File: src/rtl/dct_pkg.sv
// dct_pkg: shared constants for the DCT multiply-accumulate datapath.
//   COS_W / IDX_W : coefficient and index widths
//   SHIFT / ROUND : final scaling (64*64*... -> coefficient) with round-half-up
//   COS_TAB       : C[k][n] = round(64*c(k)*cos((2n+1)k*pi/16)), c(0)=1/sqrt(2)
package dct_pkg;
  localparam int COS_W = 8;
  localparam int IDX_W = 3;
  localparam int SHIFT = 14;
  localparam int ROUND = 1 << 13;

  localparam logic signed [COS_W-1:0] COS_TAB [8][8] = '{
    '{ 8'sd45,  8'sd45,  8'sd45,  8'sd45,  8'sd45,  8'sd45,  8'sd45,  8'sd45},
    '{ 8'sd63,  8'sd53,  8'sd36,  8'sd12, -8'sd12, -8'sd36, -8'sd53, -8'sd63},
    '{ 8'sd59,  8'sd24, -8'sd24, -8'sd59, -8'sd59, -8'sd24,  8'sd24,  8'sd59},
    '{ 8'sd53, -8'sd12, -8'sd63, -8'sd36,  8'sd36,  8'sd63,  8'sd12, -8'sd53},
    '{ 8'sd45, -8'sd45, -8'sd45,  8'sd45,  8'sd45, -8'sd45, -8'sd45,  8'sd45},
    '{ 8'sd36, -8'sd63,  8'sd12,  8'sd53, -8'sd53, -8'sd12,  8'sd63, -8'sd36},
    '{ 8'sd24, -8'sd59,  8'sd59, -8'sd24, -8'sd24,  8'sd59, -8'sd59,  8'sd24},
    '{ 8'sd12, -8'sd36,  8'sd53, -8'sd63,  8'sd63, -8'sd53,  8'sd36, -8'sd12}
  };
endpackage

File: src/rtl/dct_cos_rom.sv
// dct_cos_rom: combinational cosine coefficient lookup.
//   k : frequency index (u or v)
//   n : spatial index (x or y)
//   c : signed C[k][n]
module dct_cos_rom
  import dct_pkg::*;
(
  input  logic [IDX_W-1:0]        k,
  input  logic [IDX_W-1:0]        n,
  output logic signed [COS_W-1:0] c
);
  assign c = COS_TAB[k][n];
endmodule

File: src/rtl/dct_mac_unit.sv
// dct_mac_unit: 4-stage pixel x C(u,x) x C(v,y) multiply-accumulate that emits
// one rounded 2-D DCT coefficient every 64 accepted terms.
//   clock, reset (async, active low)
//   active_MAC      : term strobe; pixel_data/u/v/x/y sampled with it
//   reset_MAC       : synchronous clear of acc, term counter and pipeline
//   dct_out         : signed F(u,v), held until the next out_valid
//   out_valid       : one-cycle pulse when dct_out/out_index update
//   out_index       : {u,v} tag of the 64th term
//   sat_flag        : sticky clamp indicator
// Optional feature macro: DCT_MAC_SAT_EN (clamp instead of wrap when narrowing).
module dct_mac_unit
  import dct_pkg::*;
#(
  parameter int PIX_W = 8,
  parameter int OUT_W = 12,
  parameter int ACC_W = 32
) (
  input  logic                 clock,
  input  logic                 reset,
  input  logic                 active_MAC,
  input  logic                 reset_MAC,
  input  logic [PIX_W-1:0]     pixel_data,
  input  logic [IDX_W-1:0]     u,
  input  logic [IDX_W-1:0]     v,
  input  logic [IDX_W-1:0]     x,
  input  logic [IDX_W-1:0]     y,
  output logic [OUT_W-1:0]     dct_out,
  output logic                 out_valid,
  output logic [2*IDX_W-1:0]   out_index,
  output logic                 sat_flag
);
  localparam int PIX_S_W = PIX_W + 1;
  localparam int CUV_W   = 2*COS_W - 2;           // |C*C| <= 63*63 fits 14 bits
  localparam int TERM_W  = PIX_S_W + CUV_W - 1;
  localparam int TAG_W   = 2*IDX_W;
  localparam logic signed [ACC_W-1:0] RND = ACC_W'(ROUND);

  logic signed [COS_W-1:0]   cx, cy;
  logic signed [PIX_S_W-1:0] pix_ls;

  dct_cos_rom u_rom_ux (.k(u), .n(x), .c(cx));
  dct_cos_rom u_rom_vy (.k(v), .n(y), .c(cy));

  assign pix_ls = $signed({1'b0, pixel_data}) - $signed(PIX_S_W'(1 << (PIX_W-1)));

  // vld_pipe[i] qualifies the data held in stage i (S0..S2)
  logic [2:0]                vld_pipe;
  logic signed [PIX_S_W-1:0] pix_s0, pix_s1;
  logic signed [COS_W-1:0]   cx_s0, cy_s0;
  logic signed [CUV_W-1:0]   cuv_s1;
  logic signed [TERM_W-1:0]  term_s2;
  logic [TAG_W-1:0]          tag_s0, tag_s1, tag_s2;

  always_ff @(posedge clock or negedge reset) begin
    if (!reset) begin
      pix_s0  <= '0;
      cx_s0   <= '0;
      cy_s0   <= '0;
      tag_s0  <= '0;
      pix_s1  <= '0;
      cuv_s1  <= '0;
      tag_s1  <= '0;
      term_s2 <= '0;
      tag_s2  <= '0;
    end else begin
      if (active_MAC) begin
        pix_s0 <= pix_ls;
        cx_s0  <= cx;
        cy_s0  <= cy;
        tag_s0 <= {u, v};
      end
      if (vld_pipe[0]) begin
        pix_s1 <= pix_s0;
        cuv_s1 <= CUV_W'(cx_s0) * CUV_W'(cy_s0);
        tag_s1 <= tag_s0;
      end
      if (vld_pipe[1]) begin
        term_s2 <= TERM_W'(pix_s1) * TERM_W'(cuv_s1);
        tag_s2  <= tag_s1;
      end
    end
  end

  logic signed [ACC_W-1:0] acc, sum, rnd, shifted;
  logic [5:0]              cnt;
  logic [OUT_W-1:0]        res;
  logic                    fire;

  assign sum     = acc + ACC_W'(term_s2);
  assign rnd     = sum + RND;
  assign shifted = rnd >>> SHIFT;
  // reset_MAC wins over the 64th accumulation arriving on the same edge
  assign fire    = vld_pipe[2] && (cnt == 6'd63) && !reset_MAC;

`ifdef DCT_MAC_SAT_EN
  localparam logic signed [ACC_W-1:0] OUT_MAX = ACC_W'((64'sd1 <<< (OUT_W-1)) - 64'sd1);
  localparam logic signed [ACC_W-1:0] OUT_MIN = ACC_W'(-(64'sd1 <<< (OUT_W-1)));
  logic clamp_hi, clamp_lo;
  assign clamp_hi = shifted > OUT_MAX;
  assign clamp_lo = shifted < OUT_MIN;
  assign res = clamp_hi ? OUT_MAX[OUT_W-1:0] :
               clamp_lo ? OUT_MIN[OUT_W-1:0] : shifted[OUT_W-1:0];

  always_ff @(posedge clock or negedge reset) begin
    if (!reset) sat_flag <= 1'b0;
    else if (fire && (clamp_hi || clamp_lo)) sat_flag <= 1'b1;
  end
`else
  assign res      = shifted[OUT_W-1:0];   // two's-complement wrap
  assign sat_flag = 1'b0;
`endif

  always_ff @(posedge clock or negedge reset) begin
    if (!reset) begin
      vld_pipe  <= '0;
      acc       <= '0;
      cnt       <= '0;
      out_valid <= 1'b0;
      dct_out   <= '0;
      out_index <= '0;
    end else begin
      out_valid <= 1'b0;
      if (reset_MAC) begin
        // drop in-flight terms; a coincident strobe starts the new block
        vld_pipe <= {2'b00, active_MAC};
        acc      <= '0;
        cnt      <= '0;
      end else begin
        vld_pipe <= {vld_pipe[1:0], active_MAC};
        if (vld_pipe[2]) begin
          if (fire) begin
            acc       <= '0;
            cnt       <= '0;
            out_valid <= 1'b1;
            dct_out   <= res;
            out_index <= tag_s2;
          end else begin
            acc <= sum;
            cnt <= cnt + 6'd1;
          end
        end
      end
    end
  end
endmodule

File: config.mk
export PLATFORM = asap7
export DESIGN_NAME = dct_mac_unit
export DESIGN_NICKNAME = d
export VERILOG_FILES = /design/src/rtl/dct_pkg.sv /design/src/rtl/dct_cos_rom.sv /design/src/rtl/dct_mac_unit.sv
export SDC_FILE = /design/constraint.sdc
export NUM_CORES = 1
export LEC_CHECK = 0
export ABC_AREA = 1
export BUFFER_PORTS_ARGS = -buffer_cell BUFx2_ASAP7_75t_R
export CAP_MARGIN = 20
export CORE_AREA = 2 2 21.9 22.1
export CORNER = BC
export DETAILED_ROUTE_END_ITERATION = 7
export DIE_AREA = 0 0 23.9 24.1
export MAX_ROUTING_LAYER = M5
export PLACE_DENSITY = 0.77
export SLEW_MARGIN = 0
export SYNTH_ARGS = -nofsm -noshare
export SYNTH_HDL_FRONTEND = slang
export SYNTH_SLANG_ARGS = --single-unit
File: constraint.sdc
# times in ps, capacitances in fF
create_clock -name clock -period 1190 [get_ports clock]
set_input_delay 238 -clock clock [delete_from_list [all_inputs] [get_ports clock]]
set_output_delay 238 -clock clock [all_outputs]
set_load 2 [all_outputs]
File: asap7_excerpts/config.mk
# From asap7/config.mk (excerpt)
# A value set with ?= is a default, which the design's own settings replace.
export DONT_USE_CELLS          = *x1p*_ASAP7* *xp*_ASAP7*
export DONT_USE_CELLS          += SDF* ICG*
export IO_PLACER_H             ?= M4
export IO_PLACER_V             ?= M5
export PLACE_DENSITY ?= 0.60
export MIN_ROUTING_LAYER       ?= M2
export MIN_CLK_ROUTING_LAYER   ?= M4
export MAX_ROUTING_LAYER       ?= M7
File: asap7_excerpts/tech.lef
# From asap7/lef/asap7_tech_1x_201209.lef (excerpt)
LAYER M2
  TYPE ROUTING ;
  DIRECTION HORIZONTAL ;
  WIDTH 0.018 ;
  PITCH 0.045 0.036 ;
END M2
LAYER M3
  TYPE ROUTING ;
  DIRECTION VERTICAL ;
  PITCH 0.036 ;
  WIDTH 0.018 ;
END M3
LAYER M4
  TYPE ROUTING ;
  DIRECTION HORIZONTAL ;
  PITCH 0.048 ;
  WIDTH 0.024 ;
END M4
LAYER M5
  TYPE ROUTING ;
  DIRECTION VERTICAL ;
  PITCH 0.048 ;
  WIDTH 0.024 ;
END M5
LAYER M6
  TYPE ROUTING ;
  DIRECTION HORIZONTAL ;
  PITCH 0.064 ;
  WIDTH 0.032 ;
END M6
LAYER M7
  TYPE ROUTING ;
  DIRECTION VERTICAL ;
  PITCH 0.064 ;
  WIDTH 0.032 ;
  TYPE ROUTING ;
  DIRECTION VERTICAL ;
END M7
# From asap7/lef/asap7sc7p5t_28_R_1x_220121a.lef (excerpt)
SITE asap7sc7p5t
  CLASS CORE ;
  SIZE 0.054 BY 0.270 ;
END asap7sc7p5t
File: asap7_excerpts/setRC.tcl
# From asap7/setRC.tcl (excerpt)
# kohm/um and fF/um, for estimates until the routed wires are extracted.
set_layer_rc -layer M2 -resistance 4.62311E-02 -capacitance 1.84542E-01
set_layer_rc -layer M3 -resistance 3.63251E-02 -capacitance 1.53955E-01
set_layer_rc -layer M4 -resistance 2.03083E-02 -capacitance 1.89434E-01
set_layer_rc -layer M5 -resistance 1.93005E-02 -capacitance 1.71593E-01
set_layer_rc -layer M6 -resistance 1.18619E-02 -capacitance 1.76146E-01
set_layer_rc -layer M7 -resistance 1.25311E-02 -capacitance 1.47030E-01
set_wire_rc -signal -resistance 3.23151E-02 -capacitance 1.73323E-01
set_wire_rc -clock -resistance 5.13971E-02 -capacitance 1.44549E-01
File: asap7_excerpts/cells.lib
/* Excerpt of the cell library that the flow read, with its values unchanged. It holds, for a
   selection of cell families, the type with the most instances after synthesis of the first run. It
   also covers part of the worst setup path after synthesis of the first run. Delay tables are given
   for some arcs of that path. The other tables are samples, cut to their first index points. All
   files have the units and conditions of the first. Other cells, attributes and tables are omitted.
   */
/* asap7/lib/NLDM/asap7sc7p5t_AO_RVT_FF_nldm_211120.lib.gz */
library (asap7sc7p5t_AO_RVT_FF_nldm_211120) {
  delay_model : table_lookup;
  capacitive_load_unit (1,ff);
  leakage_power_unit : "1pW";
  time_unit : "1ps";
  voltage_unit : "1V";
  nom_temperature : 0;
  nom_voltage : 0.77;
  operating_conditions (PVT_0P77V_0C) {
    process : 1;
    temperature : 0;
    voltage : 0.77;
  }
  cell (AO21x1_ASAP7_75t_R) {
    area : 0.08748;
    leakage_power () {
      value : 82.0151;
    }
    pin (Y) {
      direction : output;
      function : "(A1 * A2) + (B)";
      max_capacitance : 46.08;
    }
    pin (A1) {
      direction : input;
      capacitance : 0.620008;
      rise_capacitance : 0.620008;
      fall_capacitance : 0.611597;
    }
    pin (A2) {
      direction : input;
      capacitance : 0.634173;
      rise_capacitance : 0.634173;
      fall_capacitance : 0.634001;
    }
    pin (B) {
      direction : input;
      capacitance : 0.634463;
      rise_capacitance : 0.626818;
      fall_capacitance : 0.634463;
    }
  }
}
/* asap7/lib/NLDM/asap7sc7p5t_INVBUF_RVT_FF_nldm_220122.lib.gz */
library (asap7sc7p5t_INVBUF_RVT_FF_nldm_211120) {
  cell (INVx1_ASAP7_75t_R) {
    area : 0.04374;
    leakage_power () {
      value : 32.6162;
    }
    pin (Y) {
      direction : output;
      function : "!A";
      max_capacitance : 46.08;
    }
    pin (A) {
      direction : input;
      capacitance : 0.683716;
      rise_capacitance : 0.683678;
      fall_capacitance : 0.683716;
    }
  }
}
/* asap7/lib/NLDM/asap7sc7p5t_OA_RVT_FF_nldm_211120.lib.gz */
library (asap7sc7p5t_OA_RVT_FF_nldm_211120) {
  lu_table_template (delay_template_7x7_x1) {
    variable_1 : input_net_transition;
    variable_2 : total_output_net_capacitance;
  }
  cell (OAI21x1_ASAP7_75t_R) {
    area : 0.11664;
    pin (Y) {
      direction : output;
      function : "(!A1 * !A2) + (!B)";
      max_capacitance : 46.08;
      timing () {
        related_pin : "A2";
        timing_sense : negative_unate;
        timing_type : combinational;
        cell_fall (delay_template_7x7_x1) {
          index_1 ("5, 10, 20, 40, 80, 160, 320");
          index_2 ("0.72, 1.44, 2.88, 5.76, 11.52, 23.04, 46.08");
          values ( \
            "6.1407, 7.62529, 10.5357, 16.291, 27.7669, 50.6991, 96.5487", \
            "7.03989, 8.62288, 11.5487, 17.3292, 28.7951, 51.7664, 97.5718", \
            "8.36556, 10.1542, 13.3661, 19.3591, 30.8321, 53.7934, 99.5353", \
            "10.1684, 12.3779, 16.1787, 22.8269, 34.9538, 57.8568, 103.512", \
            "12.2802, 15.118, 19.957, 28.0669, 41.8763, 65.9036, 111.606", \
            "14.4928, 18.3007, 24.6923, 35.2034, 52.0272, 79.6169, 127.832", \
            "16.2646, 21.3055, 29.7408, 43.5864, 65.4117, 99.0525, 155.253" \
          );
        }
      }
    }
    pin (A1) {
      direction : input;
      capacitance : 1.23921;
      rise_capacitance : 1.23921;
      fall_capacitance : 1.22492;
    }
    pin (A2) {
      direction : input;
      capacitance : 1.07892;
      rise_capacitance : 1.07761;
      fall_capacitance : 1.07892;
    }
    pin (B) {
      direction : input;
      capacitance : 1.37889;
      rise_capacitance : 1.37827;
      fall_capacitance : 1.37889;
    }
  }
}
/* asap7/lib/NLDM/asap7sc7p5t_SIMPLE_RVT_FF_nldm_211120.lib.gz */
library (asap7sc7p5t_SIMPLE_RVT_FF_nldm_250407) {
  lu_table_template (delay_template_7x7) {
    variable_1 : input_net_transition;
    variable_2 : total_output_net_capacitance;
  }
  cell (FAx1_ASAP7_75t_R) {
    area : 0.20412;
    pin (CON) {
      direction : output;
      function : "(!A * !B) + (!A * !CI) + (!B * !CI)";
      max_capacitance : 46.08;
    }
    pin (SN) {
      direction : output;
      function : "(A * B * !CI) + (A * !B * CI) + (!A * B * CI) + (!A * !B * !CI)";
      max_capacitance : 46.08;
      timing () {
        related_pin : "CI";
        timing_sense : non_unate;
        timing_type : combinational;
        cell_fall (delay_template_7x7) {
          index_1 ("5, 10, 20, 40, 80, 160, 320");
          index_2 ("0.72, 1.44, 2.88, 5.76, 11.52, 23.04, 46.08");
          values ( \
            "26.2513, 35.3848, 53.402, 89.0951, 160.297, 302.656, 587.313", \
            "27.638, 36.8233, 54.9027, 90.6886, 161.961, 304.28, 588.675", \
            "30.5261, 39.8049, 57.9584, 93.8075, 165.103, 307.413, 591.867", \
            "35.7476, 45.6047, 64.1416, 100.149, 171.524, 313.858, 598.42", \
            "43.4081, 54.8763, 75.4232, 112.767, 184.471, 326.955, 611.678", \
            "54.2142, 67.8727, 92.079, 134.595, 209.984, 353.174, 637.708", \
            "69.7499, 86.1384, 115.123, 165.58, 252.409, 404.132, 690.442" \
          );
        }
      }
    }
    pin (A) {
      direction : input;
      capacitance : 2.04328;
      rise_capacitance : 2.04328;
      fall_capacitance : 2.0414;
    }
    pin (B) {
      direction : input;
      capacitance : 2.24198;
      rise_capacitance : 2.23871;
      fall_capacitance : 2.24198;
    }
    pin (CI) {
      direction : input;
      capacitance : 1.65129;
      rise_capacitance : 1.64904;
      fall_capacitance : 1.65129;
    }
  }
  cell (NAND2x1_ASAP7_75t_R) {
    area : 0.08748;
    pin (Y) {
      direction : output;
      function : "(!A) + (!B)";
      max_capacitance : 46.08;
      timing () {
        related_pin : "B";
        timing_sense : negative_unate;
        timing_type : combinational;
        cell_rise (delay_template_7x7) {
          index_1 ("5, 10, 20, 40, 80, 160, 320");
          index_2 ("0.72, 1.44, 2.88, 5.76, 11.52, 23.04, 46.08");
          values ( \
            "6.22961, 8.31209, 12.2772, 19.9626, 35.14, 65.3641, 125.764", \
            "7.80387, 9.91639, 13.8902, 21.6295, 36.8554, 67.1283, 127.512", \
            "10.0462, 12.84, 17.2648, 25.0184, 40.2995, 70.6058, 131.058", \
            "13.3297, 16.99, 22.7989, 31.8865, 47.2529, 77.6117, 138.115", \
            "18.2496, 23.0692, 30.6842, 42.7136, 61.0688, 91.7357, 152.261", \
            "25.8527, 32.0535, 42.1948, 58.0262, 82.2779, 119.461, 180.477", \
            "38.1517, 46.3585, 59.5284, 80.5217, 112.785, 161.697, 236.168" \
          );
        }
      }
    }
    pin (A) {
      direction : input;
      capacitance : 1.07898;
      rise_capacitance : 1.07898;
      fall_capacitance : 1.04531;
    }
    pin (B) {
      direction : input;
      capacitance : 1.08055;
      rise_capacitance : 1.07894;
      fall_capacitance : 1.08055;
    }
  }
  cell (NOR2x1_ASAP7_75t_R) {
    area : 0.08748;
    cell_leakage_power : 45.8729;
    leakage_power () {
      value : 45.8729;
    }
    pin (Y) {
      direction : output;
      function : "(!A * !B)";
      max_capacitance : 46.08;
    }
    pin (A) {
      direction : input;
      capacitance : 1.08944;
      rise_capacitance : 1.05275;
      fall_capacitance : 1.08944;
    }
    pin (B) {
      direction : input;
      capacitance : 1.10419;
      rise_capacitance : 1.10419;
      fall_capacitance : 1.10223;
    }
  }
}
/* asap7/lib/NLDM/asap7sc7p5t_SEQ_RVT_FF_nldm_220123.lib */
library (asap7sc7p5t_SEQ_RVT_FF_nldm_220123) {
  power_lut_template (passive_power_template_7x1) {
    variable_1 : input_transition_time;
  }
  cell (DFFASRHQNx1_ASAP7_75t_R) {
    area : 0.37908;
    leakage_power () {
      value : 190.671;
    }
    pin (QN) {
      direction : output;
      function : "IQN";
      max_capacitance : 46.08;
    }
    pin (CLK) {
      direction : input;
      capacitance : 0.503152;
      rise_capacitance : 0.503152;
      fall_capacitance : 0.502958;
      internal_power () {
        when : "(!D * !RESETN * !SETN * !QN)";
        rise_power (passive_power_template_7x1) {
          index_1 ("5, 10");
          values ( \
            "0.3345, 0.32966" \
          );
        }
      }
    }
    pin (D) {
      direction : input;
      capacitance : 0.623429;
      rise_capacitance : 0.623429;
      fall_capacitance : 0.620511;
    }
    pin (RESETN) {
      direction : input;
      capacitance : 0.802909;
      rise_capacitance : 0.802909;
      fall_capacitance : 0.800303;
    }
    pin (SETN) {
      direction : input;
      capacitance : 1.16446;
      rise_capacitance : 1.16211;
      fall_capacitance : 1.16446;
    }
    ff (IQN,IQNN) {
      clear : "!SETN";
      clocked_on : "CLK";
      next_state : "!D";
      preset : "!RESETN";
    }
  }
}
### The excerpt's cells in the synthesized netlist of the first run

Instances and area:

| cell type | count | total area (um2) |
|---|---|---|
| INVx1 | 361 | 15.790 |
| NOR2x1 | 312 | 27.294 |
| AO21x1 | 193 | 16.884 |
| DFFASRHQNx1 | 138 | 52.313 |
| FAx1 | 114 | 23.270 |
| NAND2x1 | 98 | 8.573 |
| OAI21x1 | 48 | 5.599 |
| types not in the excerpt (33) | 672 | 79.869 |
| all cells | 1936 | 229.591 |

### Slew, load and delay along the worst setup path after synthesis of the first run

OpenSTA, ideal clock, no wires.

| start of the path | value |
|---|---|
| path kind | register to register |
| launch clock arrival | 0.0 ps |

Arc by arc:

| cell type | arc | transitions | input slew (ps) | output load (fF) | cell delay (ps) |
|---|---|---|---|---|---|
| DFFASRHQNx1 | CLK to QN | rise to rise | 0.0 | 3.89 | 48.2 |
| BUFx2 | A to Y | rise to rise | 33.2 | 10.62 | 32.6 |
| INVx1 | A to Y | rise to fall | 34.6 | 3.21 | 18.4 |
| NAND2x1 | B to Y | fall to rise | 23.2 | 2.24 | 16.1 |
| FAx1 | B to CON | rise to fall | 22.6 | 2.04 | 22.8 |
| FAx1 | CON to SN | fall to rise | 30.6 | 1.65 | 19.7 |
| FAx1 | CI to SN | rise to fall | 41.1 | 0.68 | 35.5 |
| INVx1 | A to Y | fall to rise | 25.2 | 1.66 | 13.3 |
| XOR2x2 | B to Y | rise to rise | 16.3 | 2.24 | 28.7 |
| FAx1 | B to SN | rise to rise | 11.4 | 2.13 | 43.2 |
| XNOR2x2 | A to Y | rise to fall | 48.5 | 2.10 | 33.6 |
| NOR2x1 | B to Y | fall to rise | 11.0 | 1.65 | 10.2 |
| [3 not listed] | - | - | - | - | - |
| NOR2x1 | B to Y | fall to rise | 11.5 | 1.08 | 8.7 |
| OAI21x1 | A2 to Y | rise to fall | 12.2 | 0.68 | 7.2 |
| INVx1 | A to Y | fall to rise | 10.7 | 2.81 | 12.7 |
| AOI21x1 | A2 to Y | rise to fall | 19.0 | 0.68 | 8.0 |
| INVx1 | A to Y | fall to rise | 9.7 | 2.81 | 12.3 |
| AOI21x1 | A2 to Y | rise to fall | 18.9 | 0.68 | 8.0 |
| INVx1 | A to Y | fall to rise | 9.7 | 2.81 | 12.3 |
| AOI21x1 | A2 to Y | rise to fall | 18.9 | 1.61 | 10.2 |
| AO21x1 | A1 to Y | fall to fall | 13.5 | 1.08 | 17.9 |
| NAND2x1 | B to Y | fall to rise | 9.0 | 0.92 | 8.1 |
| XOR2x2 | A to Y | rise to rise | 11.0 | 0.62 | 23.7 |
| AO21x1 | A1 to Y | rise to rise | 6.6 | 0.62 | 12.3 |

| end of the path | value |
|---|---|
| data arrival time | 531.1 ps |
| data required time | 1175.2 ps |
| slack | 644.1 ps |

==> flow_metrics.env, run 1 <==
export IMPL_dp_cells=2167
export IMPL_m3_wirelength_mm=2.16
export IMPL_synth_top_cells_by_area="DFFASRHQNx1 (23%), NOR2x1 (12%), FAx1 (10%)"
export IMPL_core_um2=391
export IMPL_diodes=0
export IMPL_cts_resized=0
export IMPL_start_kind="flop"
export IMPL_setup_viol=0
export IMPL_multiInputGateArea_um2=153
export IMPL_row_count=73
export IMPL_dr_wl_m4_um=336
export IMPL_final_util=0.622
export IMPL_cts_buffer_depth=2
export IMPL_synth_ff_type="DFFASRHQNx1"
export IMPL_clock_latency_ps=67
export IMPL_tightestPinTransition_ps=208
export IMPL_cts_root_buffer="BUFx4"
export IMPL_synth_top_area_frac=0.228
export IMPL_vias=15200
export IMPL_worstPathMaxFanout=11
export IMPL_min_period_over_period=0.506
export IMPL_avgSynthCellArea_um2=0.119
export IMPL_clk_pin_slew_ps=13
export IMPL_dpl_hpwl_mm=3.23
export IMPL_synth_top_area_cell="DFFASRHQNx1"
export IMPL_cts_tree="done"
export IMPL_routedWlPerCell_um=1.80
export IMPL_period_needed_ps=602
export IMPL_cap_violations=0
export IMPL_ff_latch_area_um2=52.3
export IMPL_fin_cells=2199
export IMPL_criticalPathCategory="reg -> reg"
export IMPL_cts_num_sinks=138
export IMPL_grt_overflow_total=0
export IMPL_postCtsSetupBuffers=0
export IMPL_hold_viol=0
export IMPL_wl_mm=3.96
export IMPL_hp_class="reg -> reg"
export IMPL_initial_core_util=0.588
export IMPL_grt_max_degree=79
export IMPL_nets=2178
export IMPL_endpoint_kind="flop"
export IMPL_final_setup_tns_ps=0
export IMPL_rsz0062_at_grt="false"
export IMPL_status="finished clean"
export IMPL_worstPathArrival_ps=652
export IMPL_drive_gt1_frac=0.205
export IMPL_htree_levels=4
export IMPL_nFillCells=2061
export IMPL_synthCells=1936
export IMPL_yosysUniqueCellTypes=40
export IMPL_fp_dieH_um=24.1
export IMPL_ios=44
export IMPL_place_gp_congestion=0.645
export IMPL_grt_pass1_vias=14300
export IMPL_route_detailed_drc=0
export IMPL_grt_first_pass_wirelength_mm=6.70
export IMPL_cts_buffers=17
export IMPL_drv_slew=0
export IMPL_cts_hold_buf=0
export IMPL_syn_cell_area_um2=230
export IMPL_grtUsageTotal=0.112
export IMPL_required_ps=1239
export IMPL_drt_initial_drc_count=409
export IMPL_die_area_um2=576
export IMPL_pre_cts_slack_ps=589
export IMPL_fmax_mhz=1660
export IMPL_area_growth_pct=5.91
export IMPL_synth_warnings=1
export IMPL_io_buffers=42
export IMPL_finClkSkew_ps=6.89
export IMPL_die_w_um=23.9
export IMPL_synth_common_cells="INVx1 (361), NOR2x1 (312), AO21x1 (193)"
export IMPL_worst_slack_ps=588
export IMPL_ant_nets=0
export IMPL_via_per_inst=6.90
export IMPL_slew_headroom=0.349
export IMPL_m2_length_mm=1.42
export IMPL_synthMostInstantiatedCell="INVx1"
export IMPL_first_pass_iters=4
export IMPL_async_flop_share=1.00
export IMPL_yosysSeqAreaShare=0.228
export IMPL_synth_seq_cells=138
logic make-up (layout without fill, tap and decap cells):
family,Yosys count,in the layout,synth area share
buffers and inverters,467,447,0.104
AO/OA/AOI/OAI,458,458,0.214
XOR/XNOR,156,156,0.109
AND/OR/NAND/NOR,597,597,0.241
flip-flops,138,138,0.228
other,2,139,0.000381
adder cells (fa/ha/maj),118,118,0.104
critical path, stage by stage, from the launching register on:
cell,delay [ps]
DFFASRHQNx1,78
INVx1,44
NAND2x1,23
FAx1,45
FAx1,39
INVx1,14
XOR2x2,29
FAx1,50
XNOR2x2,29
NOR2x1,10
FAx1,30
MAJx2,23
OA21x2,19
NOR2x1,9
OAI21x1,10
INVx1,12
AOI21x1,10
INVx1,12
AOI21x1,10
INVx1,12
AOI21x1,13
AO21x1,15
NAND2x1,7
XOR2x2,23
AO21x1,12
routing by layer:
metal | up-vias | part of all wire | global-route usage
M7 | - | 0 | -
M6 | 0 | 0 | -
M5 | 0 | 0.014 | 0.0125
M4 | 54 | 0.085 | 0.0180
M3 | 747 | 0.54 | 0.188
M2 | 8500 | 0.36 | 0.195
M1 | 5869 | - | -
sequential cells by signal (all words and copies together) (netlist names):
signal     flops
tag_s0         6
tag_s2         6
pix_s1         8
term_s2       22
out_index      6
acc           26
cnt            6
cx_s0          7
dct_out       12
tag_s1         6
out_valid      1
vld_pipe       3
cuv_s1        14
cy_s0          7
pix_s0         8
cell usage in the layout (no fill, tap or decap), drive strengths merged, types with 8 or more instances in the layout:
cell type	netlist	layout
INV	370	374
NOR2	322	322
AO21	193	193
DFFASRHQN	138	138
TIEHI	1	138
XOR2	132	132
FA	114	114
NAND2	105	105
AND2	101	101
AOI21	69	69
BUF	97	62
OAI21	48	48
OA21	35	35
AO32	33	33
AND3	30	30
OAI22	30	30
XNOR2	24	24
NAND3	19	19
AO221	14	14
OA211	13	13
AO22	12	12
CKINVDC	0	11
OR2	10	10
AOI22	8	8
area by class of cell:
type / instances / share of cell area
Multi-Input combinational cell: 1329 / 0.630
Sequential cell: 138 / 0.215
Inverter: 370 / 0.0672
Tie cell: 139 / 0.0250
Tap cell: 146 / 0.0175
Clock inverter: 15 / 0.0171
Timing Repair Buffer: 45 / 0.0140
Clock buffer: 17 / 0.0139
metrics by stage:
step / hold slack, ps / instance area, µm²
final: 34.9 / 243
after global routing: 36.5 / 243
after CTS: 35.1 / 243
after detailed placement: 37.6 / 236
after global placement: 37.2 / 236
after floorplan: 36.2 / 236
worst paths after layout:
path | from | end | slack [ps] | depth (start not counted)
max in group asynchronous | reset | pix_s0[1] | 885 | 2
setup / recovery | pix_s1[0] | term_s2[20] | 588 | 24
min in group asynchronous | reset | term_s2[18] | 189 | 1
hold reg to reg | tag_s1[3] | tag_s2[3] | 35 | 1
setup reg to reg | pix_s1[0] | term_s2[20] | 588 | 24
hold / removal | tag_s1[3] | tag_s2[3] | 35 | 1
Power of run 1 is not shown: default switching activity piles up to over one toggle a cycle in this logic, so the estimate is an artifact.
==> run 2, diff against run 1 <==
--- a/config.mk
+++ b/config.mk
@@ -8,12 +8,12 @@
 export ABC_AREA = 1
 export BUFFER_PORTS_ARGS = -buffer_cell BUFx2_ASAP7_75t_R
 export CAP_MARGIN = 20
-export CORE_AREA = 2 2 21.9 22.1
+export CORE_AREA = 2 2 22 22.2
 export CORNER = BC
 export DETAILED_ROUTE_END_ITERATION = 7
-export DIE_AREA = 0 0 23.9 24.1
+export DIE_AREA = 0 0 24 24.2
 export MAX_ROUTING_LAYER = M5
-export PLACE_DENSITY = 0.77
+export PLACE_DENSITY = 0.8
 export SLEW_MARGIN = 0
 export SYNTH_ARGS = -nofsm -noshare
 export SYNTH_HDL_FRONTEND = slang
==> constraint.sdc (replaced) <==
# times in ps, capacitances in fF
create_clock -name clock -period 550 [get_ports clock]
set_input_delay 110 -clock clock [delete_from_list [all_inputs] [get_ports clock]]
set_output_delay 110 -clock clock [all_outputs]
set_load 2 [all_outputs]
==> flow_metrics.env, run 2 (synthesis results as in run 1) <==
export IMPL_worst_slack_ps=16.6
export IMPL_area_growth_pct=6.52
export IMPL_tightestPinTransition_ps=178
export IMPL_r2r_start="cuv_s1[1]"
export IMPL_period_needed_ps=533
export IMPL_ios=44
export IMPL_row_count=74
export IMPL_top_regs="acc: 26 flops, term_s2: 22 flops, cuv_s1: 14 flops"
export IMPL_crit_family="adder cells"
export IMPL_clock_latency_ps=66
export IMPL_cts_root_buffer="BUFx4"
export IMPL_io_buffers=42
export IMPL_fin_area_um2=245
export IMPL_routedWlPerCell_um=1.75
export IMPL_cts_buffers=17
export IMPL_cap_violations=0
export IMPL_first_pass_iters=6
export IMPL_drive_gt1_frac=0.222
export IMPL_dpl_hpwl_mm=3.29
export IMPL_drt_initial_drc_count=363
export IMPL_worstPathArrival_ps=582
export IMPL_worstPathMaxFanout=6
export IMPL_htree_levels=4
export IMPL_final_util=0.614
export IMPL_cts_hold_buf=0
export IMPL_slowest_delay_ps=58
export IMPL_ant_nets=0
export IMPL_grt_pass1_vias=14600
export IMPL_die_w_um=24
export IMPL_hold_viol=0
export IMPL_clk_pin_slew_ps=12
export IMPL_placed_area_um2=239
export IMPL_required_ps=598
export IMPL_diodes=0
export IMPL_critPathBufInv=6
export IMPL_cts_buffer_depth=2
export IMPL_finClkSkew_ps=6.56
export IMPL_cp_slowest_cell="DFFASRHQNx1"
export IMPL_critical_path_startpoint="cuv_s1[1]"
export IMPL_drv_slew=0
export IMPL_hp_class="reg -> reg"
export IMPL_vias=15300
export IMPL_grtUsageTotal=0.109
export IMPL_place_gp_congestion=0.654
export IMPL_final_setup_tns_ps=0
export IMPL_start_kind="flop"
export IMPL_layout_cells_most_common="INVx1"
export IMPL_min_period_over_period=0.970
export IMPL_endpoint_kind="flop"
export IMPL_setup_viol=0
export IMPL_via_per_inst=6.84
export IMPL_fp_dieH_um=24.2
export IMPL_slew_headroom=0.444
export IMPL_cpMostUsedCell="FAx1"
export IMPL_criticalPathCategory="reg -> reg"
export IMPL_fmax_mhz=1870
export IMPL_final_cell_mix="INVx1 (357), NOR2x1 (312), AO21x1 (193)"
export IMPL_route_detailed_drc=0
export IMPL_core_um2=398
export IMPL_cts_num_sinks=138
export IMPL_die_area_um2=581
export IMPL_initial_core_util=0.577
export IMPL_largest_reg_flops=26
export IMPL_wl_mm=3.93
export IMPL_largest_register="acc"
export IMPL_grt_first_pass_wirelength_mm=6.69
export IMPL_grt_overflow_total=0
export IMPL_pre_cts_slack_ps=5.78
export IMPL_min_from="tag_s1[1]"
export IMPL_grt_max_degree=61
export IMPL_nFillCells=2019
export IMPL_status="finished clean"
export IMPL_nets=2219
export IMPL_cts_tree="done"
run 2: cell types whose count changed in the layout (fill, tap and decap cells not counted), moves of 2 or more:
cell	before	now
INVx2	7	11
INVx1	361	357
CKINVDCx8	2	0
CKINVDCx6p67	7	0
BUFx12	0	2
INVx4	1	5
BUFx3	3	42
run 2: layer usage:
layer / wire, µm / GRT usage / share of wire
M7: 0 / - / 0
M6: 0 / - / 0
M5: 60 / 0.0128 / 0.015
M4: 312 / 0.0176 / 0.079
M3: 2180 / 0.190 / 0.56
M2: 1370 / 0.181 / 0.35
run 2: what timing repair did:
item	4_1_cts	5_1_grt
hold endpoints to repair	0	0
setup buffers	0	5
endpoints found under the setup margin	0	1
resized for setup	0	5
run 2: layout make-up:
| cell class | count | area, µm² | area share |
|---|---|---|---|
| Clock buffer | 20 | 3.91 | 0.0160 |
| Clock inverter | 11 | 1.24 | 0.00507 |
| Inverter | 370 | 16.4 | 0.0671 |
| Multi-Input combinational cell | 1329 | 153 | 0.627 |
| Sequential cell | 138 | 52.3 | 0.214 |
| Tap cell | 148 | 4.32 | 0.0176 |
| Tie cell | 139 | 6.08 | 0.0249 |
| Timing Repair Buffer | 86 | 7.07 | 0.0289 |
run 2: final timing paths:
path | endpoint | slack, ps | depth (start not counted)
max | term_s2[20] | 17 | 25
min | tag_s2[1] | 35 | 1
max reg2reg | term_s2[20] | 17 | 25
min reg2reg | tag_s2[1] | 35 | 1
max in group asynchronous | tag_s1[1] | 397 | 2
min in group asynchronous | term_s2[19] | 60 | 1
run 2: per-stage QoR:
stage / instances / hold slack [ps]
after floorplan: 2073 / 36.2
after global placement: 2205 / 37.2
after detailed placement: 2205 / 37.7
after CTS: 2236 / 35.2
after global routing: 2241 / 36.2
final: 2241 / 34.9
Power of run 2 is left out for the same reason.
==> run 3, diff against run 2 <==
--- a/config.mk
+++ b/config.mk
@@ -5,13 +5,12 @@
 export SDC_FILE = /design/constraint.sdc
 export NUM_CORES = 1
 export LEC_CHECK = 0
-export ABC_AREA = 1
 export BUFFER_PORTS_ARGS = -buffer_cell BUFx2_ASAP7_75t_R
 export CAP_MARGIN = 20
-export CORE_AREA = 2 2 22 22.2
+export CORE_AREA = 2 2 25.8 18.9
 export CORNER = BC
 export DETAILED_ROUTE_END_ITERATION = 7
-export DIE_AREA = 0 0 24 24.2
+export DIE_AREA = 0 0 27.8 20.9
 export MAX_ROUTING_LAYER = M5
 export PLACE_DENSITY = 0.8
 export SLEW_MARGIN = 0
==> flow_metrics.env, run 3 <==
export IMPL_syn_cell_area_um2=228
export IMPL_slew_headroom=0.0644
export IMPL_die_w_um=27.8
export IMPL_first_pass_iters=4
export IMPL_fmax_mhz=1810
export IMPL_fp_dieH_um=20.9
export IMPL_routedWlPerCell_um=1.95
export IMPL_io_buffers=42
export IMPL_period_needed_ps=553
export IMPL_grt_pass1_vias=14200
export IMPL_synth_xor_area_frac=0.144
export IMPL_layout_cells_most_common="INVx1"
export IMPL_cts_buffers=17
export IMPL_area_growth_pct=8.96
export IMPL_placed_area_um2=238
export IMPL_drv_slew=0
export IMPL_grtUsageTotal=0.114
export IMPL_finClkSkew_ps=9.25
export IMPL_avgSynthCellArea_um2=0.125
export IMPL_ant_nets=0
export IMPL_synthMostInstantiatedCell="INVx1"
export IMPL_final_cell_mix="INVx1 (264), NOR2x1 (179), XNOR2x2 (142)"
export IMPL_hold_viol=0
export IMPL_via_per_inst=7.24
export IMPL_row_count=62
export IMPL_final_setup_tns_ps=-5.27
export IMPL_yosys_area_share_simple=0.219
export IMPL_cts_num_sinks=138
export IMPL_top_regs="acc: 26 flops, term_s2: 22 flops, cuv_s1: 14 flops"
export IMPL_start_kind="flop"
export IMPL_r2r_slack_ps=-3
export IMPL_clk_pin_slew_ps=12
export IMPL_htree_levels=4
export IMPL_grt_max_degree=89
export IMPL_async_flop_share=1.00
export IMPL_violations="negative setup slack"
export IMPL_wl_mm=4.16
export IMPL_worstPathMaxFanout=3
export IMPL_synth_top_cells_by_area="DFFASRHQNx1 (23%), FAx1 (10%), XNOR2x2 (10%)"
export IMPL_drt_initial_drc_count=446
export IMPL_drive_gt1_frac=0.353
export IMPL_initial_core_util=0.574
export IMPL_ios=44
export IMPL_worst_slack_ps=-3.24
export IMPL_setup_viol=2
export IMPL_tightestPinTransition_ps=299
export IMPL_place_gp_congestion=0.664
export IMPL_synth_warnings=1
export IMPL_synth_top_area_frac=0.229
export IMPL_cap_violations=0
export IMPL_min_from="tag_s1[5]"
export IMPL_die_area_um2=581
export IMPL_vias=15400
export IMPL_synth_compound_area_frac=0.180
export IMPL_final_util=0.626
export IMPL_hp_class="reg -> reg"
export IMPL_endpoint_kind="flop"
export IMPL_nets=2130
export IMPL_synthCells=1830
export IMPL_yosysSeqAreaShare=0.229
export IMPL_synthAdderAreaFrac=0.136
export IMPL_critical_path_startpoint="pix_s1[3]"
export IMPL_largest_reg_flops=26
export IMPL_route_detailed_drc=0
export IMPL_cts_tree="done"
export IMPL_r2r_start="pix_s1[3]"
export IMPL_synth_ff_type="DFFASRHQNx1"
export IMPL_synth_comb_area_leader="simple AND/OR/NAND/NOR gates"
export IMPL_synth_seq_cells=138
export IMPL_grt_first_pass_wirelength_mm=6.89
export IMPL_clock_latency_ps=64
export IMPL_status="complete, but fails checks"
export IMPL_largest_register="acc"
export IMPL_synth_top_area_cell="DFFASRHQNx1"
export IMPL_rsz0062_at_grt="true"
export IMPL_cts_hold_buf=0
export IMPL_min_period_over_period=1.01
export IMPL_core_um2=397
export IMPL_criticalPathCategory="reg -> reg"
export IMPL_fin_area_um2=248
export IMPL_grt_overflow_total=0
export IMPL_cts_root_buffer="BUFx8"
export IMPL_yosysUniqueCellTypes=47
export IMPL_required_ps=597
export IMPL_worstPathArrival_ps=600
export IMPL_cts_buffer_depth=2
export IMPL_synth_common_cells="INVx1 (265), NOR2x1 (180), XNOR2x2 (142)"
export IMPL_diodes=0
export IMPL_dpl_hpwl_mm=3.24
run 3: timing repair:
action                                 in CTS  in global routing
setup buffers                              12                  5
pin swaps                                  13                  9
setup endpoints to repair                   7                  6
endpoints found under the hold margin       0                  0
gates resized for setup                     1                  1
run 3: worst max-delay path, stage by stage (launching register included):
cell,delay (ps)
DFFASRHQNx1,50
BUFx3,21
BUFx3,14
NOR2x1,11
XOR2x2,26
XNOR2x2,26
OR2x2,16
INVx1,9
FAx1,30
INVx1,14
FAx1,43
XOR2x2,34
FAx1,23
FAx1,35
NOR2x1,16
OR3x1,22
OA211x2,28
AOI21x1,12
OR2x2,17
AOI211x1,19
BUFx3,20
OA21x2,17
XNOR2x2,20
OA21x2,15
run 3: kinds of logic (layout without fill, tap and decap cells):
family,count (synthesis),count (layout)
other,2,139
AO/OA/AOI/OAI,367,367
XOR/XNOR,204,204
adder cells (fa/ha/maj),173,173
flip-flops,138,138
AND/OR/NAND/NOR,559,559
buffers and inverters,387,425
run 3: worst paths after layout:
kind | to | depth (start not counted)
max reg2reg | term_s2[17] | 23
max in group asynchronous | pix_s0[3] | 2
min | tag_s2[5] | 1
min in group asynchronous | acc[15] | 1
min reg2reg | tag_s2[5] | 1
max | term_s2[17] | 23
run 3: final cells by class:
type | instances | area [µm²]
Clock buffer | 18 | 5.54
Clock inverter | 14 | 3.53
Fill cell | 1917 | 148
Inverter | 265 | 11.6
Multi-Input combinational cell | 1303 | 155
Sequential cell | 138 | 52.3
Tap cell | 124 | 3.62
Tie cell | 139 | 6.08
Timing Repair Buffer | 128 | 10.8
run 3: routing by layer:
| metal | vias up | track usage | wire, µm |
|---|---|---|---|
| M1 | 5787 | - | - |
| M2 | 8671 | 0.210 | 1530 |
| M3 | 892 | 0.183 | 2160 |
| M4 | 64 | 0.0166 | 394 |
| M5 | 0 | 0.0136 | 70 |
| M6 | 0 | - | 0 |
| M7 | - | - | 0 |
run 3: stage by stage:
stage / hold slack, ps / cells / worst slack (ps)
finish: 33.9 / 2129 / -3.24
global route: 34.4 / 2129 / -30.1
CTS: 35.8 / 2125 / -1.46
floorplan: 36.2 / 1967 / -28.4
global placement: 36.9 / 2081 / -28.7
detailed placement: 37.5 / 2081 / -36.4
Power of run 3 is left out for the same reason.
